**src/rtl/graph_coloring_checker_seq_if.sv**
```systemverilog
// Bundle of the color-table write port, the edge stream handshake and the
// result signals of the sequential graph-coloring checker.
interface graph_coloring_checker_seq_if #(
    parameter int VID_W   = 3,
    parameter int COLOR_W = 2,
    parameter int CNT_W   = 8
);
    logic               col_we;
    logic [VID_W-1:0]   col_addr;
    logic [COLOR_W-1:0] col_data;
    logic               start;
    logic               edge_valid;
    logic               edge_ready;
    logic [VID_W-1:0]   edge_u;
    logic [VID_W-1:0]   edge_v;
    logic               edge_last;
    logic               busy;
    logic               done;
    logic               proper;
    logic [CNT_W-1:0]   conflict_cnt;
    logic [VID_W-1:0]   first_bad_u;
    logic [VID_W-1:0]   first_bad_v;
    logic               bad_vid;

    modport master (
        output col_we, col_addr, col_data, start,
        output edge_valid, edge_u, edge_v, edge_last,
        input  edge_ready, busy, done, proper, conflict_cnt,
        input  first_bad_u, first_bad_v, bad_vid
    );

    modport slave (
        input  col_we, col_addr, col_data, start,
        input  edge_valid, edge_u, edge_v, edge_last,
        output edge_ready, busy, done, proper, conflict_cnt,
        output first_bad_u, first_bad_v, bad_vid
    );
endinterface

```
**src/rtl/graph_coloring_checker_seq.sv**
```systemverilog
// Sequential proper-coloring checker: a vertex color table is loaded while
// idle, then an edge list is streamed one edge per cycle and every edge whose
// endpoints share a color (or is a self-loop / names a missing vertex) is
// counted as a conflict.
module graph_coloring_checker_seq #(
    parameter int NUM_V   = 6,
    parameter int COLOR_W = 2,
    parameter int VID_W   = 3,
    parameter int CNT_W   = 8
) (
    input logic clk,
    input logic rst,
    graph_coloring_checker_seq_if.slave bus
);
    localparam logic [1:0] ST_IDLE   = 2'd0;
    localparam logic [1:0] ST_RUN    = 2'd1;
    localparam logic [1:0] ST_REPORT = 2'd2;

    // The table spans the whole id space so any id indexes it safely; entries
    // at or above NUM_V are constant zero and never written.
    localparam int TBL_N = 1 << VID_W;
    localparam logic [VID_W:0] NUM_V_EXT = (VID_W + 1)'(NUM_V);

    logic [1:0]         state;
    logic [COLOR_W-1:0] color [TBL_N];
    logic [COLOR_W-1:0] color_u;
    logic [COLOR_W-1:0] color_v;
    logic               accept;
    logic               u_oob;
    logic               v_oob;
    logic               is_conflict;
    logic               table_we;
    logic [CNT_W-1:0]   cnt;
    logic [VID_W-1:0]   bad_u;
    logic [VID_W-1:0]   bad_v;
    logic               bad_id;
    logic               proper_flag;

    assign table_we = (state == ST_IDLE) && bus.col_we;

    genvar gi;
    generate
        for (gi = 0; gi < TBL_N; gi++) begin : g_color
            if (gi < NUM_V) begin : g_used
                logic [COLOR_W-1:0] entry;
                // Load this vertex's color while idle; a write sharing the
                // start cycle lands before the first edge is examined.
                always_ff @(posedge clk or posedge rst) begin
                    if (rst)
                        entry <= '0;
                    else if (table_we && bus.col_addr == VID_W'(gi))
                        entry <= bus.col_data;
                end
                assign color[gi] = entry;
            end else begin : g_unused
                assign color[gi] = '0;
            end
        end
    endgenerate

    assign accept      = bus.edge_valid && (state == ST_RUN);
    assign u_oob       = {1'b0, bus.edge_u} >= NUM_V_EXT;
    assign v_oob       = {1'b0, bus.edge_v} >= NUM_V_EXT;
    assign color_u     = color[bus.edge_u];
    assign color_v     = color[bus.edge_v];
    assign is_conflict = u_oob || v_oob || (bus.edge_u == bus.edge_v) || (color_u == color_v);

    // Run control: IDLE -> RUN on start, RUN -> REPORT on the accepted last
    // edge, REPORT lasts a single cycle.
    always_ff @(posedge clk or posedge rst) begin
        if (rst) begin
            state <= ST_IDLE;
        end else begin
            case (state)
                ST_IDLE:   if (bus.start) state <= ST_RUN;
                ST_RUN:    if (accept && bus.edge_last) state <= ST_REPORT;
                ST_REPORT: state <= ST_IDLE;
                default:   state <= ST_IDLE;
            endcase
        end
    end

    // Result bookkeeping: cleared on start, updated per accepted edge, held
    // afterwards. proper is settled on the final edge so it is valid with done.
    always_ff @(posedge clk or posedge rst) begin
        if (rst) begin
            cnt         <= '0;
            bad_u       <= '0;
            bad_v       <= '0;
            bad_id      <= 1'b0;
            proper_flag <= 1'b0;
        end else if (state == ST_IDLE && bus.start) begin
            cnt         <= '0;
            bad_u       <= '0;
            bad_v       <= '0;
            bad_id      <= 1'b0;
            proper_flag <= 1'b0;
        end else if (accept) begin
            if (is_conflict) begin
                if (cnt != {CNT_W{1'b1}})
                    cnt <= cnt + CNT_W'(1);
                // A zero count means no earlier conflict in this run.
                if (cnt == '0) begin
                    bad_u <= bus.edge_u;
                    bad_v <= bus.edge_v;
                end
                if (u_oob || v_oob)
                    bad_id <= 1'b1;
            end
            if (bus.edge_last)
                proper_flag <= (cnt == '0) && !is_conflict;
        end
    end

    assign bus.edge_ready   = (state == ST_RUN);
    assign bus.busy         = (state != ST_IDLE);
    assign bus.done         = (state == ST_REPORT);
    assign bus.proper       = proper_flag;
    assign bus.conflict_cnt = cnt;
    assign bus.first_bad_u  = bad_u;
    assign bus.first_bad_v  = bad_v;
    assign bus.bad_vid      = bad_id;
endmodule
```
**src/flat_wrapper.sv**
```systemverilog
// flat-port wrapper written by rule: the top's interface ports become plain ports
module graph_coloring_checker_seq_flat 
#(
    parameter int NUM_V   = 6,
    parameter int COLOR_W = 2,
    parameter int VID_W   = 3,
    parameter int CNT_W   = 8
)
  (clk, rst, bus_col_we, bus_col_addr, bus_col_data, bus_start, bus_edge_valid, bus_edge_u, bus_edge_v, bus_edge_last, bus_edge_ready, bus_busy, bus_done, bus_proper, bus_conflict_cnt, bus_first_bad_u, bus_first_bad_v, bus_bad_vid);
  graph_coloring_checker_seq_if #(.VID_W(VID_W), .COLOR_W(COLOR_W), .CNT_W(CNT_W)) bus_i ();
  input logic clk;
  input logic rst;
  input wire logic [$bits(bus_i.col_we)-1:0] bus_col_we;
  input wire logic [$bits(bus_i.col_addr)-1:0] bus_col_addr;
  input wire logic [$bits(bus_i.col_data)-1:0] bus_col_data;
  input wire logic [$bits(bus_i.start)-1:0] bus_start;
  input wire logic [$bits(bus_i.edge_valid)-1:0] bus_edge_valid;
  input wire logic [$bits(bus_i.edge_u)-1:0] bus_edge_u;
  input wire logic [$bits(bus_i.edge_v)-1:0] bus_edge_v;
  input wire logic [$bits(bus_i.edge_last)-1:0] bus_edge_last;
  output wire logic [$bits(bus_i.edge_ready)-1:0] bus_edge_ready;
  output wire logic [$bits(bus_i.busy)-1:0] bus_busy;
  output wire logic [$bits(bus_i.done)-1:0] bus_done;
  output wire logic [$bits(bus_i.proper)-1:0] bus_proper;
  output wire logic [$bits(bus_i.conflict_cnt)-1:0] bus_conflict_cnt;
  output wire logic [$bits(bus_i.first_bad_u)-1:0] bus_first_bad_u;
  output wire logic [$bits(bus_i.first_bad_v)-1:0] bus_first_bad_v;
  output wire logic [$bits(bus_i.bad_vid)-1:0] bus_bad_vid;
  assign bus_i.col_we = bus_col_we;
  assign bus_i.col_addr = bus_col_addr;
  assign bus_i.col_data = bus_col_data;
  assign bus_i.start = bus_start;
  assign bus_i.edge_valid = bus_edge_valid;
  assign bus_i.edge_u = bus_edge_u;
  assign bus_i.edge_v = bus_edge_v;
  assign bus_i.edge_last = bus_edge_last;
  assign bus_edge_ready = bus_i.edge_ready;
  assign bus_busy = bus_i.busy;
  assign bus_done = bus_i.done;
  assign bus_proper = bus_i.proper;
  assign bus_conflict_cnt = bus_i.conflict_cnt;
  assign bus_first_bad_u = bus_i.first_bad_u;
  assign bus_first_bad_v = bus_i.first_bad_v;
  assign bus_bad_vid = bus_i.bad_vid;
  graph_coloring_checker_seq #(.NUM_V(NUM_V), .COLOR_W(COLOR_W), .VID_W(VID_W), .CNT_W(CNT_W)) u_core (.clk(clk), .rst(rst), .bus(bus_i));
endmodule
```
**config.mk**
```make
export PLATFORM = ihp-sg13g2
export DESIGN_NAME = graph_coloring_checker_seq_flat
export DESIGN_NICKNAME = d
export VERILOG_FILES = /design/src/rtl/graph_coloring_checker_seq_if.sv /design/src/rtl/graph_coloring_checker_seq.sv /design/src/flat_wrapper.sv
export SDC_FILE = /design/constraint.sdc
export NUM_CORES = 1
export LEC_CHECK = 0
export BUFFER_PORTS_ARGS = -buffer_cell sg13g2_buf_2
export CORE_MARGIN = 35
export CORE_UTILIZATION = 55
export CTS_BUF_LIST = sg13g2_buf_8
export CTS_CLUSTER_DIAMETER = 60
export CTS_CLUSTER_SIZE = 8
export DETAILED_ROUTE_END_ITERATION = 6
export GPL_ROUTABILITY_DRIVEN = 0
export MAX_ROUTING_LAYER = Metal4
export PLACE_DENSITY = 0.8
export SYNTH_ARGS = -nofsm -noshare
export SYNTH_HDL_FRONTEND = slang
export SYNTH_SLANG_ARGS = --single-unit
export TNS_END_PERCENT = 10
```
**constraint.sdc**
```tcl
create_clock -name clk -period 2.24 [get_ports clk]
set_input_delay 0.224 -clock clk [delete_from_list [all_inputs] [get_ports clk]]
set_output_delay 0.224 -clock clk [all_outputs]
set_load 0.1 [all_outputs]
```
==> results.toml, run 1 <==
[outcome]
status = "finished, final reports clean"

[die]
core-area_um2 = 5410
ioPinCount = 36
initial_core_util_pct = 58.4
dieHeight_um = 146
tap_cells = 0
die_area_um2 = 21300
fp-row-count = 19
die_w_um = 146

[global_routing]
grt_pass1_vias = 1485
antenna_found_initial = 0
grtUsageTotal_pct = 5.62
grt_max_degree = 9
overflow = 0
grt_pass1_wl_um = 9600

[place]
hpwl_um = 5140
dpl_cell_area_um2 = 3450
numPortBuffers = 35
dpl_worst_slack_ns = 0.464
dp_cells = 226

[final_layout]
fin_area_um2 = 3680
drive_gt1_share_pct = 20.7
layout_commonest_cell = "buf_2"
n_antenna_cell = 0
final_cells = 237
areaGrowthSynthToFinish_pct = 16.2
final_cell_mix = "35 x buf_2, 30 x dfrbpq_1, 21 x mux2_1, 18 x a21oi_1, 18 x inv_1"
multi_input_area_um2 = 1520
fill_cells = 268
regArea_um2 = 1470
nets = 254

[timing]
rsz0062_at_grt = "false"
max_freq_mhz = 613
period_needed_ns = 1.63
finClkSkew_ns = 0.00220
fanout_violations = 0
setup_viol = 0
slew_violations = 0
max_slew.worst_pin.slew_ns = 0.346
setup_slack_ns = 0.609
fin_tns_setup_ns = 0
hold_viol = 0
period_share_pct = 72.8
slew_headroom_pct = 86.2

[power_and_ir_drop]
comb_power_share_pct = 38.3
ir_drop_mv = 7.32
power_density_nw_per_um2 = 701
p_sw_uw = 951
power.internal_uw = 1620
switching_share_pct = 36.9
p_leak_uw = 0.130
pwr-share-clk_pct = 17.4
p_seq_share_pct = 44.3

[critical_path]
slowest_stage = "mux2_1"
end_kind = "register"
rr_worst_depth = 8
startpoint_type = "input pin"
cp.arrival_ns = 1.68
timing.rr.end = "u_core.bus.conflict_cnt[5]"
crit_cells = 10
cp_data_required_time_ns = 2.29
crit_path_max_incr_delay_ns = 0.21
crit_start = "bus_edge_u[0]"
worst-path-buf-inv = 3
worstSetupEndpoint = "u_core.bus.conflict_cnt[5]"
rr_startpoint = "u_core.state[0]"
crit_path_cell_trace = "buf_2, buf_1, mux2_1, a22oi_1, o21ai_1, xnor2_1, a21o_1, buf_1, nand3_1, a21o_1"
worstSetupPathType = "in2reg"
r2r_setup_slack_ns = 0.79
critPathMaxFanout = 8
cpLargestDelayFamily = "compound AO/OA/AOI/OAI gates"

[hold_path]
hold_class = "in2reg"

[drt]
via_count = 1505
drt_pass1_iterations = 4
postRouteAntennaNets = 0
dr.first_iter.drc_count = 86
routed_wl_um = 6420
via_per_inst = 6.35
routedWlPerCell_um = 27.1
drc_errors = 0

[logic_synthesis]
ys_ff_latch = 30
synth_top_area_share_pct = 46.5
ys_warn_count = 1
synth.largest_area_cell = "dfrbpq_1"
avgSynthCellArea_um2 = 16.9
synth_area_leaders = "dfrbpq_1 46%, mux2_1 12%, a21oi_1 5.2%"
synth-simple-area-share_pct = 19.0
synth.area.mux_share_pct = 12.0
synth_nets = 204
synth_cells = 187
ys_types = 26
synth_area_um2 = 3160
synth_comb_area_leader = "simple AND/OR/NAND/NOR gates"
synth_compound_area_share_pct = 15.6
synthXorXnorAreaFrac_pct = 1.38
synth_ff_type = "dfrbpq_1"
ys_seq_area_share_pct = 46.5

[clock_tree]
postCtsHoldBufs = 0
cts.path.max_buffers = 2
cts_buffers = 9
htreeDepth = 3
clock_latency_ns = 0.17
cts_root_buf = "buf_8"
clock-sinks = 30
clk_pin_slew_worst_paths_ns = 0.02
cts_tree = "built"
postCtsResizedCells = 0
postCtsSetupBuffers = 0

[job]
drv_cap = 0
==> stage by stage <==
step | utilization, % | total power (uW) | hold WS, ns
floorplan | - | 1910 | 0.305
global placement | 63.8 | 2110 | 0.275
detailed placement | 63.8 | 2140 | 0.285
CTS | 67.9 | 2590 | 0.254
global route | 67.9 | 2690 | 0.260
finish | 67.9 | 2580 | 0.264
==> registers in the layout, summed over array words and instances, names as in the netlist <==
name                         cells
u_core.bus.conflict_cnt          8
u_core.g_color.g_used.entry     12
u_core.bus.bad_vid               1
u_core.state                     2
u_core.bus.first_bad_v           3
u_core.bus.first_bad_u           3
u_core.bus.proper                1
==> area by class of cell <==
class,instances,share of cell area (%)
clock buffers,9,5.77
clock inverters,2,0.296
inverters,16,2.37
multi-input cells,137,41.4
flip-flops and latches,30,40.0
repair buffers,43,10.2
==> cells in the mapped netlist, types with 5 or more instances <==
cell / instances
nor2b_1: 8
mux2_1: 21
a22oi_1: 5
nor4_1: 9
a21o_1: 12
nor2_1: 10
inv_1: 16
a21oi_1: 18
dfrbpq_1: 30
o21ai_1: 12
nand3_1: 6
nand2_1: 7
nand2b_1: 10
==> per-layer routing <==
| layer | up-vias | wire [um] | track usage (%) |
|---|---|---|---|
| Metal1 | 787 | - | - |
| Metal2 | 684 | 3610 | 10.5 |
| Metal3 | 34 | 2670 | 6.20 |
| Metal4 | 0 | 136 | 0 |
| Metal5 | - | 0 | - |
==> worst reg2reg max path: stages, from the launching register on <==
cell,delay [ns]
dfrbpq_1,0.20
nor2_1,0.19
and2_1,0.22
a21oi_1,0.07
nand3_1,0.08
a21o_1,0.13
buf_1,0.19
nand3_1,0.11
a21o_1,0.15
==> worst min path at each step <==
stage	startpoint	endpoint	cells after the start
final	bus_edge_last	u_core.state[1]	2
after floorplan	u_core.g_color[2].g_used.entry[0]	u_core.g_color[2].g_used.entry[0]	1
after global placement	u_core.bus.bad_vid	u_core.bus.bad_vid	2
after detailed placement	u_core.bus.bad_vid	u_core.bus.bad_vid	2
after CTS	bus_edge_last	u_core.state[1]	2
after global routing	bus_edge_last	u_core.state[1]	2
==> cells by family after synthesis <==
| kind of cell | Yosys count |
|---|---|
| and+or+nand+nor | 65 |
| xor gates and xnor gates | 3 |
| buffers and inverters | 20 |
| DFF | 30 |
| muxes | 21 |
| AOI/OAI and AO/OA | 48 |
==> power groups by stage <==
stage               clock, uW  combinational (uW)  sequential [uW]
floorplan                   0                 477             1430
global placement            0                 972             1140
detailed placement          0                 988             1150
CTS                       456                 992             1140
global route              478                1050             1160
finish                    449                 986             1140
No activity file was read; power rests on OpenSTA's default activity.
==> inputs of run 2 (changes only) <==
--- a/config.mk
+++ b/config.mk
@@ -5,9 +5,10 @@
 export SDC_FILE = /design/constraint.sdc
 export NUM_CORES = 1
 export LEC_CHECK = 0
+export ABC_AREA = 1
 export BUFFER_PORTS_ARGS = -buffer_cell sg13g2_buf_2
 export CORE_MARGIN = 35
-export CORE_UTILIZATION = 55
+export CORE_UTILIZATION = 53
 export CTS_BUF_LIST = sg13g2_buf_8
 export CTS_CLUSTER_DIAMETER = 60
 export CTS_CLUSTER_SIZE = 8
==> constraint.sdc (replaced) <==
create_clock -name clk -period 1.35 [get_ports clk]
set_input_delay 0.135 -clock clk [delete_from_list [all_inputs] [get_ports clk]]
set_output_delay 0.135 -clock clk [all_outputs]
set_load 0.1 [all_outputs]
==> run 2 against run 1 <==
Against the previous run:
- non-clock buffer count increased by 16
- synthesized cell count rose by 40%
- sequential share of layout area fell by 5.1 points
- sequential power rose by 62%
- clock power increased by 73%
- die area is 7.4% higher
- critical path depth unchanged
- utilization grew 1.7 points
- cell area rose by 15%
- wire length up 17%
- critical path type is now reg2reg
==> results.toml, run 2 <==
[outcome]
status = "finished, final reports clean"

[place]
numPortBuffers = 35
dp_cells = 311
hpwl_um = 5900

[critical_path]
crit_start = "u_core.bus.conflict_cnt[0]"
startpoint_type = "register"
crit_path_cell_trace = "nand2_2, nor2b_2, nand2_2, nor2b_2, nand2_2, nor3_2, nand2_2, buf_1, nand4_1, nand2_2"
cp_data_required_time_ns = 1.40
timing.rr.end = "u_core.bus.conflict_cnt[3]"
critPathMaxFanout = 8
cp.arrival_ns = 1.29
rr_worst_depth = 10
worst-path-buf-inv = 1
crit_path_max_incr_delay_ns = 0.22
worstSetupPathType = "reg2reg"
slowest_stage = "dfrbpq_2"
rr_startpoint = "u_core.bus.conflict_cnt[0]"
r2r_setup_slack_ns = 0.11
cpLargestDelayFamily = "simple AND/OR/NAND/NOR gates"
end_kind = "register"
path_common_cell = "nand2_2"

[clock_tree]
htreeDepth = 3
clock_latency_ns = 0.17
clk_pin_slew_worst_paths_ns = 0.03
cts_root_buf = "buf_8"
postCtsHoldBufs = 0
cts_tree = "built"
cts_buffers = 9
cts.path.max_buffers = 2
clock-sinks = 30

[logic_synthesis]
ys_ff_latch = 30
yosysMostFrequentCell = "nand2_1"
avgSynthCellArea_um2 = 13.4
synth_top_area_share_pct = 42.2
synth_nets = 278
ys_warn_count = 1
synth_area_leaders = "dfrbpq_1 42%, nand2_1 13%, nand2_2 8.7%"
synth.cells.most_frequent = "61 x nand2_1, 30 x dfrbpq_1, 28 x inv_1, 28 x nand2_2, 23 x nor2_1"
synth_cells = 261
ys_types = 27
synth_area_um2 = 3490
synth_ff_type = "dfrbpq_1"
ys_seq_area_share_pct = 42.2
synth.largest_area_cell = "dfrbpq_1"

[final_layout]
regMostFlops = "u_core.g_color.g_used.entry"
layout_commonest_cell = "nand2_1"
final_cell_mix = "60 x nand2_1, 37 x buf_2, 34 x inv_1, 29 x nand2_2"
n_antenna_cell = 0
nets = 342
drive_gt1_share_pct = 30.6
fill_cells = 292
final_cells = 330
largest_reg_flops = 12
areaGrowthSynthToFinish_pct = 21.8

[drt]
routedWlPerCell_um = 22.8
drt_pass1_iterations = 4
via_per_inst = 5.79
dr.first_iter.drc_count = 102
postRouteAntennaNets = 0
routed_wl_um = 7520
drc_errors = 0
via_count = 1910

[die]
fp-row-count = 20
tap_cells = 0
core-area_um2 = 6100
die_area_um2 = 22800
die_w_um = 151
initial_core_util_pct = 57.2
ioPinCount = 36
dieHeight_um = 151

[power_and_ir_drop]
ir_drop_mv = 23.9
power_density_nw_per_um2 = 1020
p_leak_uw = 0.147

[global_routing]
antenna_found_initial = 0
grt_max_degree = 9
grt_pass1_wl_um = 11900
overflow = 0
grtUsageTotal_pct = 6.49
grt_pass1_vias = 1911

[hold_path]
worstHoldStart = "bus_edge_last"
hold_depth = 3
hold_class = "in2reg"
whs_endpoint = "u_core.state[1]"

[timing]
slew_violations = 0
setup_viol = 0
finClkSkew_ns = 0.00369
fanout_violations = 0
slew_headroom_pct = 89.7
max_freq_mhz = 805
hold_viol = 0
fin_tns_setup_ns = 0
max_slew.worst_pin.slew_ns = 0.259
period_share_pct = 92.0
period_needed_ns = 1.24

[job]
drv_cap = 0
==> run 2: layer usage <==
metal	wire [um]	vias up	GRT usage, %
Metal5	0	-	-
Metal4	244	0	0.0797
Metal3	3420	56	7.72
Metal2	3860	846	11.4
Metal1	-	1008	-
==> run 2: tightest hold or removal path: stages <==
cell,delay [ns]
buf_2,0.06
inv_1,0.04
nor2_1,0.05
==> run 2: how the worst max path moves through the flow <==
stage | end | slack (ns) | cells past startpoint
after floorplan | u_core.bus.conflict_cnt[5] | 0.004 | 11
after global placement | u_core.bus.conflict_cnt[7] | -0.07 | 14
after detailed placement | u_core.bus.conflict_cnt[3] | -0.12 | 14
after CTS | u_core.bus.first_bad_u[1] | 0.04 | 13
after global routing | u_core.bus.first_bad_u[1] | -0.006 | 15
final | u_core.bus.conflict_cnt[3] | 0.11 | 10
==> run 2: layout make-up <==
| class | count | area (um^2) | area share, % |
|---|---|---|---|
| Clock buffer | 9 | 212 | 5.00 |
| Inverter | 32 | 209 | 4.91 |
| Timing Repair Buffer | 59 | 573 | 13.5 |
| Clock inverter | 7 | 38.1 | 0.897 |
| Multi-Input combinational cell | 193 | 1730 | 40.8 |
| Sequential cell | 30 | 1480 | 34.9 |
==> run 2: repair_timing <==
action,4_1_cts,5_1_grt
pin swaps,0,2
resized for setup,0,10
setup endpoints to repair,8,14
hold endpoints to repair,0,0
setup buffers,1,2
==> run 2: cells by family after synthesis <==
group / count (synthesis) / share of synthesized area, %
XOR/XNOR: 1 / 0.416
AO/OA/AOI/OAI: 23 / 6.09
AND/OR/NAND/NOR: 169 / 42.9
buffers and inverters: 38 / 8.38
flip-flops: 30 / 42.2
==> run 2: report_power, final <==
| group | internal [uW] | switching (uW) | total (uW) |
|---|---|---|---|
| Sequential | 1680 | 169 | 1850 |
| Combinational | 483 | 1210 | 1690 |
| Clock | 504 | 272 | 775 |
==> run 2: stage by stage <==
| step | power (uW) | worst slack (ns) | area (um^2) | hold slack, ns | util, % |
|---|---|---|---|---|---|
| final | 4320 | 0.107 | 4250 | 0.152 | 69.6 |
| after global routing | 4520 | -0.00601 | 4250 | 0.154 | 69.6 |
| after CTS | 4270 | 0.0403 | 4170 | 0.146 | 68.4 |
| after detailed placement | 3470 | -0.122 | 3900 | 0.277 | 64.0 |
| after global placement | 3440 | -0.0748 | 3900 | 0.274 | 64.0 |
| after floorplan | 3090 | 0.00361 | 3500 | 0.243 | - |
==> inputs of run 3 (changes only) <==
--- a/config.mk
+++ b/config.mk
@@ -8,14 +8,14 @@
 export ABC_AREA = 1
 export BUFFER_PORTS_ARGS = -buffer_cell sg13g2_buf_2
 export CORE_MARGIN = 35
-export CORE_UTILIZATION = 53
+export CORE_UTILIZATION = 54
 export CTS_BUF_LIST = sg13g2_buf_8
 export CTS_CLUSTER_DIAMETER = 60
 export CTS_CLUSTER_SIZE = 8
 export DETAILED_ROUTE_END_ITERATION = 6
 export GPL_ROUTABILITY_DRIVEN = 0
 export MAX_ROUTING_LAYER = Metal4
-export PLACE_DENSITY = 0.8
+export PLACE_DENSITY = 0.78
 export SYNTH_ARGS = -nofsm -noshare
 export SYNTH_HDL_FRONTEND = slang
 export SYNTH_SLANG_ARGS = --single-unit
==> constraint.sdc (replaced) <==
create_clock -name clk -period 1.2 [get_ports clk]
set_input_delay 0.12 -clock clk [delete_from_list [all_inputs] [get_ports clk]]
set_output_delay 0.12 -clock clk [all_outputs]
set_load 0.1 [all_outputs]
==> run 3 against run 2 <==
Against the previous run:
- die area down 1.0%
- non-clock buffer count up 6
- via count up 0.26%
- wire length up 0.58%
- utilization up 2.5 points
- critical path type unchanged
- critical endpoint is now u_core.bus.conflict_cnt[1]
- highest routed layer unchanged
==> results.toml, run 3 (synthesis results as in run 2) <==
[die]
core-area_um2 = 6060
ioPinCount = 36
die_area_um2 = 22600
die_w_um = 150
dieHeight_um = 150
tap_cells = 0
initial_core_util_pct = 57.5
fp-row-count = 20

[clock_tree]
cts_tree = "built"
cts_root_buf = "buf_8"
clk_pin_slew_worst_paths_ns = 0.02
clock-sinks = 30
clock_latency_ns = 0.16
cts_buffers = 9
postCtsHoldBufs = 0
htreeDepth = 3
cts.path.max_buffers = 2

[global_routing]
overflow = 0
grtUsageTotal_pct = 6.00
antenna_found_initial = 0
grt_pass1_wl_um = 11100
grt_most_used_layer = "Metal2"
grt_pass1_vias = 1821
grt_util_metal4_pct = 0
grt_use_metal2_pct = 10.5
grt_util_metal3_pct = 7.21
grt_max_degree = 9

[timing]
finClkSkew_ns = 0.00325
period_needed_ns = 1.17
max_freq_mhz = 852
slew_violations = 0
fin_hold_ws_ns = 0.143
period_share_pct = 97.8
fin_tns_setup_ns = 0
slew_headroom_pct = 90.0
fanout_violations = 0
max_slew.worst_pin.slew_ns = 0.250
setup_viol = 0
rsz0062_at_grt = "true"
hold_viol = 0

[drt]
via_count = 1915
routedWlPerCell_um = 22.5
drt_pass1_iterations = 4
via_per_inst = 5.70
routed_wl_um = 7570
drc_errors = 0
postRouteAntennaNets = 0
dr.first_iter.drc_count = 114

[final_layout]
post-route-util_pct = 72.2
layout_commonest_cell = "nand2_1"
largest_reg_flops = 12
nets = 348
final_cells = 336
multi_input_area_um2 = 1780
final_cell_mix = "52 x nand2_1, 37 x nand2_2, 37 x buf_2, 29 x inv_1, 23 x nor2_1"
regArea_um2 = 1490
areaGrowthSynthToFinish_pct = 25.5
drive_gt1_share_pct = 36.3
regMostFlops = "u_core.g_color.g_used.entry"
n_antenna_cell = 0
fill_cells = 306

[place]
numPortBuffers = 35
hpwl_um = 5900
dp_cells = 311

[power_and_ir_drop]
p_leak_uw = 0.132
ir_drop_mv = 20.4
power_density_nw_per_um2 = 1120

[critical_path]
worstSetupPathType = "reg2reg"
cp_data_required_time_ns = 1.24
cp.arrival_ns = 1.22
startpoint_type = "register"
critPathMaxFanout = 8
end_kind = "register"

[job]
drv_cap = 0

[hold_path]
hold_class = "in2reg"

[outcome]
status = "finished, final reports clean"
## run 3: changes by cell type in the layout (fill, tap and decap cells not counted)
cell,delta
nand2_1,-8
nand2_2,+8
buf_1,+6
dfrbpq_1,-5
dfrbpq_2,+5
inv_1,-5
inv_2,+5
buf_4,-2
buf_8,+2
nor3_1,-2
nor3_2,+2
a21oi_1,-1
a21oi_2,+1
## run 3: critical path: stages, from the launching register on
cell	delay [ns]
dfrbpq_2	0.21
nand2_2	0.07
nor2b_2	0.07
nand2_2	0.06
nor2b_2	0.08
nand2_2	0.08
nor3_2	0.13
nand2_2	0.09
nand3_1	0.08
buf_8	0.11
nand2_2	0.05
nand2_2	0.03
## run 3: area by class of cell
cell class                      instances  share of cell area [%]
Multi-Input combinational cell        193                    40.7
Clock buffer                            9                    4.85
Timing Repair Buffer                   65                    14.5
Sequential cell                        30                    34.1
Inverter                               32                    4.98
Clock inverter                          7                   0.871
## run 3: stage by stage
stage | area [um^2] | setup WS (ns) | total power (uW)
2_1_floorplan | 3500 | -0.146 | 3480
3_5_place_dp | 3990 | -0.0224 | 3970
3_3_place_gp | 3990 | 0.00133 | 3940
6_report | 4370 | 0.0266 | 4920
4_1_cts | 4240 | 0.0184 | 4840
5_1_grt | 4370 | -0.0643 | 5150
## run 3: worst paths after layout
kind | start | endpoint | slack [ns] | cells after the start
worst max-delay path | u_core.bus.conflict_cnt[0] | u_core.bus.conflict_cnt[1] | 0.03 | 11
worst min-delay path | bus_edge_last | u_core.state[1] | 0.14 | 3
worst max register to register | u_core.bus.conflict_cnt[0] | u_core.bus.conflict_cnt[1] | 0.03 | 11
worst min register to register | u_core.bus.first_bad_u[0] | u_core.bus.first_bad_u[0] | 0.28 | 2
max in group asynchronous | rst | u_core.bus.first_bad_u[1] | 0.63 | 4
min in group asynchronous | rst | u_core.g_color[3].g_used.entry[1] | 0.19 | 2
## run 3: repair_timing
action | in CTS | in global routing
setup endpoints to repair | 0 | 18
resized for setup | 0 | 24
setup buffers | 0 | 9
## run 3: where the power goes
part / switching [uW] / internal, uW
logic: 1390 / 568
clock network: 292 / 566
registers: 195 / 1910
## run 3: layer usage
metal | vias up | routed length (um)
Metal1 | 1018 | -
Metal2 | 832 | 3940
Metal3 | 65 | 3310
Metal4 | 0 | 312
Metal5 | - | 0
